### src/rtl/serial_adder_pkg.sv
// Shared types and constants for the bit-serial adder.
// Optional feature macro: SERIAL_ADDER_OVF_EN (signed overflow output).
package serial_adder_pkg;

  localparam int unsigned DefaultWidth = 8;

  typedef enum logic [1:0] {
    IDLE,
    SHIFT,
    DONE
  } serial_adder_state_t;

  // Bit counter only has to reach WIDTH-1, and is kept at least one bit wide.
  function automatic int unsigned cnt_width(input int unsigned w);
    return (w <= 2) ? 1 : $clog2(w);
  endfunction

endpackage

### src/rtl/serial_adder_if.sv
// Operand/result bundle between operand capture, the serial adder and the display path.
// Optional feature macro: SERIAL_ADDER_OVF_EN adds the ovf signal.
interface serial_adder_if
  import serial_adder_pkg::*;
#(
  parameter int unsigned WIDTH = DefaultWidth
);
  logic             start;
  logic [WIDTH-1:0] a;
  logic [WIDTH-1:0] b;
  logic             cin;
  logic             busy;
  logic             done;
  logic [WIDTH-1:0] sum;
  logic             cout;
`ifdef SERIAL_ADDER_OVF_EN
  logic             ovf;

  modport master (output start, a, b, cin, input busy, done, sum, cout, ovf);
  modport slave  (input start, a, b, cin, output busy, done, sum, cout, ovf);
`else
  modport master (output start, a, b, cin, input busy, done, sum, cout);
  modport slave  (input start, a, b, cin, output busy, done, sum, cout);
`endif
endinterface

### src/rtl/full_adder_struc.sv
// Existing 1-bit full adder cell, gate-level form.
// Optional feature macro: none (SERIAL_ADDER_OVF_EN does not affect this cell).
module full_adder_struc (
  input  logic a,
  input  logic b,
  input  logic cin,
  output logic sum,
  output logic cout
);
  logic ab_x;
  logic ab_a;
  logic cx_a;

  assign ab_x = a ^ b;
  assign ab_a = a & b;
  assign cx_a = cin & ab_x;
  assign sum  = ab_x ^ cin;
  assign cout = ab_a | cx_a;
endmodule

### src/rtl/serial_adder.sv
// Bit-serial WIDTH-bit adder: LSB-first through one full adder cell, registered carry.
// Optional feature macro: SERIAL_ADDER_OVF_EN adds a registered signed-overflow output.
module serial_adder
  import serial_adder_pkg::*;
#(
  parameter int unsigned WIDTH = DefaultWidth
) (
  input logic          clk,
  input logic          rst,
  serial_adder_if.slave bus
);
  localparam int unsigned       CntW    = cnt_width(WIDTH);
  localparam logic [CntW-1:0]   LastCnt = CntW'(WIDTH - 1);

  serial_adder_state_t state_q, state_d;
  logic [WIDTH-1:0]    a_sh_q, a_sh_d;
  logic [WIDTH-1:0]    b_sh_q, b_sh_d;
  logic [WIDTH-1:0]    sum_sh_q, sum_sh_d;
  logic [WIDTH-1:0]    sum_q, sum_d;
  logic [CntW-1:0]     cnt_q, cnt_d;
  logic                carry_q, carry_d;
  logic                cout_q, cout_d;
  logic                done_q, done_d;
  logic                load;
  logic                fa_sum, fa_cout;
`ifdef SERIAL_ADDER_OVF_EN
  logic                ovf_q, ovf_d;
`endif

  full_adder_struc u_fa (
    .a    (a_sh_q[0]),
    .b    (b_sh_q[0]),
    .cin  (carry_q),
    .sum  (fa_sum),
    .cout (fa_cout)
  );

  always_comb begin
    state_d  = state_q;
    a_sh_d   = a_sh_q;
    b_sh_d   = b_sh_q;
    sum_sh_d = sum_sh_q;
    sum_d    = sum_q;
    cnt_d    = cnt_q;
    carry_d  = carry_q;
    cout_d   = cout_q;
    done_d   = 1'b0;
    load     = 1'b0;
`ifdef SERIAL_ADDER_OVF_EN
    ovf_d    = ovf_q;
`endif

    unique case (state_q)
      IDLE: begin
        if (bus.start) load = 1'b1;
      end
      SHIFT: begin
        a_sh_d   = a_sh_q >> 1;
        b_sh_d   = b_sh_q >> 1;
        sum_sh_d = {fa_sum, sum_sh_q[WIDTH-1:1]};
        carry_d  = fa_cout;
        cnt_d    = cnt_q + CntW'(1);
        if (cnt_q == LastCnt) begin
          sum_d   = {fa_sum, sum_sh_q[WIDTH-1:1]};
          cout_d  = fa_cout;
          done_d  = 1'b1;
          cnt_d   = '0;
          state_d = DONE;
`ifdef SERIAL_ADDER_OVF_EN
          // carry_q still holds the carry into the MSB on the last shift.
          ovf_d   = carry_q ^ fa_cout;
`endif
        end
      end
      DONE: begin
        if (bus.start) load = 1'b1;
        else           state_d = IDLE;
      end
      default: state_d = IDLE;
    endcase

    if (load) begin
      a_sh_d   = bus.a;
      b_sh_d   = bus.b;
      carry_d  = bus.cin;
      sum_sh_d = '0;
      cnt_d    = '0;
      state_d  = SHIFT;
    end
  end

  always_ff @(posedge clk) begin
    if (rst) begin
      state_q  <= IDLE;
      a_sh_q   <= '0;
      b_sh_q   <= '0;
      sum_sh_q <= '0;
      sum_q    <= '0;
      cnt_q    <= '0;
      carry_q  <= 1'b0;
      cout_q   <= 1'b0;
      done_q   <= 1'b0;
`ifdef SERIAL_ADDER_OVF_EN
      ovf_q    <= 1'b0;
`endif
    end else begin
      state_q  <= state_d;
      a_sh_q   <= a_sh_d;
      b_sh_q   <= b_sh_d;
      sum_sh_q <= sum_sh_d;
      sum_q    <= sum_d;
      cnt_q    <= cnt_d;
      carry_q  <= carry_d;
      cout_q   <= cout_d;
      done_q   <= done_d;
`ifdef SERIAL_ADDER_OVF_EN
      ovf_q    <= ovf_d;
`endif
    end
  end

  assign bus.busy = (state_q == SHIFT);
  assign bus.done = done_q;
  assign bus.sum  = sum_q;
  assign bus.cout = cout_q;
`ifdef SERIAL_ADDER_OVF_EN
  assign bus.ovf  = ovf_q;
`endif

endmodule
### src/flat_wrapper.sv
// flat-port wrapper written by rule: the top's interface ports become plain ports
module serial_adder_flat import serial_adder_pkg::*;
#(
  parameter int unsigned WIDTH = DefaultWidth
)
  (clk, rst, bus_start, bus_a, bus_b, bus_cin, bus_busy, bus_done, bus_sum, bus_cout);
  serial_adder_if #(.WIDTH(WIDTH)) bus_i ();
  input logic clk;
  input logic rst;
  input wire logic [$bits(bus_i.start)-1:0] bus_start;
  input wire logic [$bits(bus_i.a)-1:0] bus_a;
  input wire logic [$bits(bus_i.b)-1:0] bus_b;
  input wire logic [$bits(bus_i.cin)-1:0] bus_cin;
  output wire logic [$bits(bus_i.busy)-1:0] bus_busy;
  output wire logic [$bits(bus_i.done)-1:0] bus_done;
  output wire logic [$bits(bus_i.sum)-1:0] bus_sum;
  output wire logic [$bits(bus_i.cout)-1:0] bus_cout;
  assign bus_i.start = bus_start;
  assign bus_i.a = bus_a;
  assign bus_i.b = bus_b;
  assign bus_i.cin = bus_cin;
  assign bus_busy = bus_i.busy;
  assign bus_done = bus_i.done;
  assign bus_sum = bus_i.sum;
  assign bus_cout = bus_i.cout;
  serial_adder #(.WIDTH(WIDTH)) u_core (.clk(clk), .rst(rst), .bus(bus_i));
endmodule
### config.mk
export PLATFORM = ihp-sg13g2
export DESIGN_NAME = serial_adder_flat
export DESIGN_NICKNAME = d
export VERILOG_FILES = /design/src/rtl/serial_adder_pkg.sv /design/src/rtl/serial_adder_if.sv /design/src/rtl/full_adder_struc.sv /design/src/rtl/serial_adder.sv /design/src/flat_wrapper.sv
export SDC_FILE = /design/constraint.sdc
export NUM_CORES = 1
export LEC_CHECK = 0
export ABC_AREA = 0
export ABC_CLOCK_PERIOD_IN_PS = 800
export BUFFER_PORTS_ARGS = -buffer_cell sg13g2_buf_2
export CORE_ASPECT_RATIO = 1.75
export CORE_MARGIN = 22
export CORE_UTILIZATION = 40
export CTS_BUF_LIST = sg13g2_buf_4 sg13g2_buf_8
export DETAILED_ROUTE_END_ITERATION = 8
export HOLD_SLACK_MARGIN = 0.15
export PLACE_DENSITY_LB_ADDON = 0.15
export SYNTH_ARGS = -nofsm -noshare
export SYNTH_HDL_FRONTEND = slang
export SYNTH_SLANG_ARGS = --single-unit
### constraint.sdc
create_clock -name clk -period 0.8 [get_ports clk]
set_input_delay 0.04 -clock clk [delete_from_list [all_inputs] [get_ports clk]]
set_output_delay 0.04 -clock clk [all_outputs]
set_load 0.01 [all_outputs]
==> results.json, run 1 <==
{
  "antenna_found_initial": 0,
  "synth_commonest_cells": "dfrbpq_1 (39), nand2_1 (37), nor2_1 (36)",
  "critPathArrivalTime_ns": 0.99,
  "hold_path_class": "input port to flop",
  "crit_fanout": 8,
  "fp.dieH_um": 166,
  "drtIter0Drc": 62,
  "dp_hpwl_um": 4680,
  "grt_usage_pct": 5.11,
  "grt-ovfl-total": 0,
  "drv_fanout": 0,
  "cts.clk_slew.worst_paths_ns": 0.04,
  "cp-start-kind": "flop",
  "vias": 1564,
  "grt_max_degree": 9,
  "area_growth_pct": 49.7,
  "peakVddDrop_v": 0.0102,
  "ys_seq_area_share_pct": 56.3,
  "power_leakage_nw": 241,
  "worst_slack_ns": -0.0856,
  "clock_skew_ns": 0.00585,
  "vias_per_cell": 4.95,
  "grt_pass1_wl_um": 10300,
  "multiInputGateArea_um2": 1480,
  "root_buffer": "buf_4",
  "drc": 0,
  "cp-end-kind": "flop",
  "synth-warning-count": 1,
  "status": "finished with violations",
  "yosys.area.top_type": "dfrbpq_1",
  "ant_nets": 0,
  "ios": 31,
  "tightest_slew_ns": 0.184,
  "n_antenna_cell": 0,
  "routed_wl_um": 6470,
  "stdcell_area_um2": 5090,
  "die_area_um2": 18900,
  "synth_area_um2": 3400,
  "tns_ns": -1.74,
  "clkSinkCount": 39,
  "fmax_mhz": 1130,
  "fin_nets": 337,
  "synth_top_area_share_pct": 56.3,
  "gp_congestion": 0.486,
  "drive_gt1_share_pct": 37.0,
  "drt-metal2-wl_um": 3970,
  "cts_tree": "done",
  "dr.pass1.iters": 4,
  "tapCellCount": 0,
  "clk_latency_ns": 0.23,
  "dr_wl_metal3_um": 2360,
  "synthCells": 189,
  "synth_area_per_cell_um2": 18.0,
  "metal4_length_um": 147,
  "finalCriticalPeriod_ns": 0.886,
  "holdWs_ns": 0.176,
  "place_area_um2": 4170,
  "synth-seq-cells": 39,
  "synth_most_common_cell": "dfrbpq_1",
  "ctsHtreeMaxLevel": 3,
  "violations": "negative setup slack",
  "power_density_nw_per_um2": 824,
  "crit_type": "flop to flop",
  "postLayoutCoreUtil_pct": 60.8,
  "slew_headroom_pct": 92.7,
  "yosysUniqueCellTypes": 24,
  "drv_cap": 0,
  "core-area_um2": 8360,
  "rsz0062_at_grt": "yes",
  "rows": 32,
  "wl_per_cell_um": 20.5,
  "crit_required_ns": 0.90,
  "cts.path.max_buffers": 2,
  "fillers": 445,
  "regArea_um2": 1910,
  "finalCritPeriodShare_pct": 111,
  "synth_top_cells_by_area": "dfrbpq_1 (56%), nand2_1 (7.9%), nor2_1 (7.7%)",
  "numCtsBuffers": 9,
  "drv_slew": 0,
  "hold_viol_final": 0,
  "start_util_pct": 40.6,
  "place_ws_ns": -0.0658,
  "setup_violations": 37,
  "portBuffers": 30,
  "die_w_um": 114,
  "synthFlopType": "dfrbpq_1",
  "grt_pass1_vias": 1672
}
## registers in the layout, indices dropped and copies added, names as in the netlist
| register | cells |
|---|---|
| u_core.a_sh_q | 8 |
| u_core.b_sh_q | 8 |
| u_core.bus.cout | 1 |
| u_core.bus.done | 1 |
| u_core.bus.sum | 8 |
| u_core.carry_q | 1 |
| u_core.cnt_q | 3 |
| u_core.state_q | 2 |
| u_core.sum_sh_q | 7 |
## placed cells by master, fill, tap and decap left out, types with 3 or more instances in the layout
cell           netlist  layout
a21oi_1             14       8
a21oi_2              7      13
a22oi_1              3       3
buf_1                2      18
buf_16               0       5
buf_2                4      37
buf_4                1      10
buf_8                3      11
dfrbpq_1            39      38
dlygate4sd3_1        0      18
mux2_1              12      12
nand2_1             37      18
nand2_2              0      19
nor2_1              36      23
nor2_2               1      14
nor3_1              13      12
tiehi                1      39
xnor2_1              3       3
## final timing paths
path / cells after the start / slack [ns] / endpoint / startpoint
max reg2reg: 6 / -0.09 / u_core.bus.sum[1]$_SDFFE_PP0P_ / u_core.state_q[1]$_SDFFE_PP0P_
min: 5 / 0.18 / u_core.b_sh_q[0]$_SDFFE_PP0P_ / bus_start
min reg2reg: 2 / 0.30 / u_core.bus.sum[0]$_SDFFE_PP0P_ / u_core.bus.sum[0]$_SDFFE_PP0P_
max: 6 / -0.09 / u_core.bus.sum[1]$_SDFFE_PP0P_ / u_core.state_q[1]$_SDFFE_PP0P_
## area by class of cell
| class | instances | share of cell area (%) |
|---|---|---|
| flip-flops and latches | 39 | 37.6 |
| multi-input cells | 137 | 29.0 |
| repair buffers | 90 | 24.8 |
| tie cells | 39 | 5.57 |
| clock buffers | 9 | 2.57 |
| inverters | 1 | 0.357 |
| clock inverters | 1 | 0.107 |
## worst max-delay path, stage by stage (launching register included)
cell	delay (ns)
dfrbpq_1	0.17
nand2b_2	0.16
buf_2	0.12
nor2_2	0.08
buf_8	0.11
nand2_1	0.07
a21oi_2	0.06
## per-layer routing
layer   track usage (%)  up-vias  share of wire, %
Metal1                -      867                 -
Metal3             6.75       29                36
Metal2             14.5      668                61
Metal4                0        0               2.3
Metal5                0        -                 0
## logic make-up (layout without fill, tap and decap cells)
logic type | count (synthesis) | in the layout | share of synthesized area, %
compound gates | 24 | 24 | 7.69
xor+xnor | 5 | 5 | 2.14
buf+inv | 12 | 101 | 4.97
flops | 39 | 39 | 56.3
mux | 13 | 13 | 7.00
other cells | 1 | 39 | 0.214
simple gates | 95 | 95 | 21.7
## where the power goes
group,switching [W],internal [W]
combinational,0.000232,0.000345
clock,0.000431,0.000416
sequential,0.0000322,0.00273
total,0.000695,0.00349
## metrics by stage
stage	instances	total power, W
global route	316	0.00435
floorplan	227	0.00304
detailed placement	276	0.00318
finish	316	0.00419
CTS	312	0.00416
global placement	276	0.00317
## timing repair
item | in CTS | in global routing
setup buffers | 9 | 4
hold buffers | 18 | 0
hold endpoints to repair | 17 | 0
gates resized for setup | 37 | 29
pin swaps | 8 | 4
endpoints found under the setup margin | 38 | 38
No activity file was read; power rests on OpenSTA's default activity.
==> run 2, diff against run 1 <==
--- a/config.mk
+++ b/config.mk
@@ -17,4 +17,5 @@
 export PLACE_DENSITY_LB_ADDON = 0.15
 export SYNTH_ARGS = -nofsm -noshare
 export SYNTH_HDL_FRONTEND = slang
+export SYNTH_HIERARCHICAL = 1
 export SYNTH_SLANG_ARGS = --single-unit
==> results.json, run 2 <==
{
  "synth_compound_area_share_pct": 10.2,
  "busiest_layer": "Metal2",
  "synth_top_area_share_pct": 54.4,
  "routed_wl_um": 6280,
  "drtIter0Drc": 90,
  "ios": 31,
  "cp-start-kind": "flop",
  "ant_nets": 0,
  "power_leakage_nw": 254,
  "grtUsagemetal2_pct": 12.8,
  "synth_most_common_cell": "dfrbpq_1",
  "fp.dieH_um": 168,
  "setup_violations": 16,
  "drv_cap": 0,
  "root_buffer": "buf_4",
  "synth_area_per_cell_um2": 18.1,
  "wl_per_cell_um": 19.9,
  "dp_hpwl_um": 4290,
  "gp_congestion": 0.496,
  "drc": 0,
  "crit_fanout": 5,
  "grt_max_degree": 9,
  "cp-end-kind": "flop",
  "critPathArrivalTime_ns": 0.97,
  "endpoint": "u_core/bus.cout$_SDFFE_PP0P_",
  "finalCriticalPeriod_ns": 0.857,
  "power_density_nw_per_um2": 813,
  "multiInputGateArea_um2": 1480,
  "drv_fanout": 0,
  "clock_skew_ns": 0.00211,
  "cts.clk_slew.worst_paths_ns": 0.04,
  "crit_type": "flop to flop",
  "rows": 32,
  "synth-warning-count": 5,
  "worstReg2RegStart": "u_core/state_q[1]$_SDFFE_PP0P_",
  "drive_gt1_share_pct": 32.0,
  "grt_usage_pct": 4.81,
  "finalCritPeriodShare_pct": 107,
  "slew_headroom_pct": 93.1,
  "final_common_cell": "tiehi",
  "synth_top_cells_by_area": "dfrbpq_1 (54%), mux2_1 (7.7%), a21oi_1 (5.4%)",
  "grt_pass1_vias": 1609,
  "hold_viol_final": 0,
  "drv_slew": 0,
  "yosysUniqueCellTypes": 27,
  "regArea_um2": 1910,
  "fin_nets": 337,
  "n_antenna_cell": 0,
  "clkSinkCount": 39,
  "crit_start": "u_core/state_q[1]$_SDFFE_PP0P_",
  "start_util_pct": 41.2,
  "mostFrequentLayoutCells": "tiehi (39), dfrbpq_1 (38), buf_2 (35)",
  "peakVddDrop_v": 0.00577,
  "rsz0062_at_grt": "yes",
  "synth_comb_area_leader": "simple AND/OR/NAND/NOR gates",
  "synth_xor_area_share_pct": 1.65,
  "worst_slack_ns": -0.0565,
  "synth-seq-cells": 39,
  "yosys.area_share.simple_pct": 17.5,
  "synth_commonest_cells": "dfrbpq_1 (39), a21oi_1 (21), nand2_1 (20)",
  "synthFlopType": "dfrbpq_1",
  "area_growth_pct": 47.0,
  "antenna_found_initial": 0,
  "cts_tree": "done",
  "worst_r2r_endpoint": "u_core/bus.cout$_SDFFE_PP0P_",
  "ctsHtreeMaxLevel": 3,
  "vias": 1544,
  "core-area_um2": 8530,
  "crit_required_ns": 0.92,
  "grt_use_metal4_pct": 0,
  "dr.pass1.iters": 4,
  "tightest_slew_ns": 0.172,
  "status": "finished with violations",
  "die_w_um": 115,
  "place_ws_ns": -0.0699,
  "reg2regPathDepth": 5,
  "p_total_w": 0.00420,
  "die_area_um2": 19300,
  "numCtsBuffers": 9,
  "clk_latency_ns": 0.23,
  "synth_area_um2": 3510,
  "ys_seq_area_share_pct": 54.4,
  "cts_hold_buf": 21,
  "metal3_usage_pct": 6.97,
  "grt-ovfl-total": 0,
  "violations": "negative setup slack",
  "synthMuxAreaShare_pct": 7.75,
  "fillers": 430,
  "tapCellCount": 0,
  "hold_path_class": "input port to flop",
  "fmax_mhz": 1170,
  "portBuffers": 30,
  "r2r_slack_ns": -0.06,
  "grt_pass1_wl_um": 9740,
  "cts.path.max_buffers": 2,
  "vias_per_cell": 4.89,
  "yosys.area.top_type": "dfrbpq_1",
  "synthCells": 194
}
run 2: changes by cell type in the layout (fill, tap and decap cells not counted), sizes merged, moves of 5 or more:
cell	before	now
nor2b	1	19
nor2	37	11
buf	81	76
inv	2	12
o21ai	0	12
nand2	37	21
run 2: per-layer routing:
layer	vias up	wire length, um
Metal5	-	0
Metal3	15	2480
Metal1	887	-
Metal2	642	3670
Metal4	0	133
run 2: worst min path at each step:
| stage | start | end | slack, ns | depth (start not counted) |
|---|---|---|---|---|
| 5_1_grt | bus_start | u_core/state_q[0]$_SDFFE_PP0P_ | 0.10 | 4 |
| 4_1_cts | bus_start | u_core/state_q[0]$_SDFFE_PP0P_ | 0.08 | 4 |
| 6_report | bus_start | u_core/state_q[0]$_SDFFE_PP0P_ | 0.11 | 4 |
| 3_3_place_gp | bus_a[7] | u_core/a_sh_q[7]$_SDFFE_PP0P_ | 0.21 | 3 |
| 2_1_floorplan | bus_a[7] | u_core/a_sh_q[7]$_SDFFE_PP0P_ | 0.14 | 2 |
| 3_5_place_dp | bus_b[7] | u_core/b_sh_q[7]$_SDFFE_PP0P_ | 0.21 | 3 |
run 2: cell families (layout without fill, tap and decap cells):
logic type	Yosys count	in the layout
AND/OR/NAND/NOR	72	72
flip-flops	39	39
XOR/XNOR	4	4
multiplexers	15	15
buffers and inverters	25	109
other	1	39
AO/OA/AOI/OAI	38	38
run 2: final cells by class:
cell class                 count  area share, %
timing repair buffer          88           24.5
tie                           39           5.48
clock inverter                 1          0.105
multi-input combinational    129           28.6
inverter                      11           1.72
clock buffer                   9           2.53
sequential                    39           37.0
run 2: power by group:
part | switching (W) | internal (W)
Clock | 0.000432 | 0.000415
Combinational | 0.000243 | 0.000341
Sequential | 0.0000334 | 0.00273
Total | 0.000709 | 0.00349
run 2: critical path, cell delays in order, from the launching register on:
cell	delay, ns
dfrbpq_1	0.18
nand2b_2	0.12
buf_2	0.10
nor2_2	0.07
buf_4	0.12
mux2_1	0.16
run 2: repair_timing:
item                       in CTS  in global routing
setup endpoints to repair      33                 37
hold endpoints to repair       22                  4
pin swaps                       4                 12
resized for setup              26                 32
setup buffers                   6                  0
run 2: metrics by stage:
step                      instance area, um2  setup TNS, ns  std cells  utilization, %  hold WS [ns]
final                                   5160         -0.577        316            60.5         0.112
after global routing                    5160          -1.66        316            60.5         0.102
after CTS                               4890         -0.754        316            57.3        0.0792
after detailed placement                4190         -0.576        280            49.1         0.212
after global placement                  4180         -0.382        279            49.0         0.210
after floorplan                         3790              0        232               -         0.142
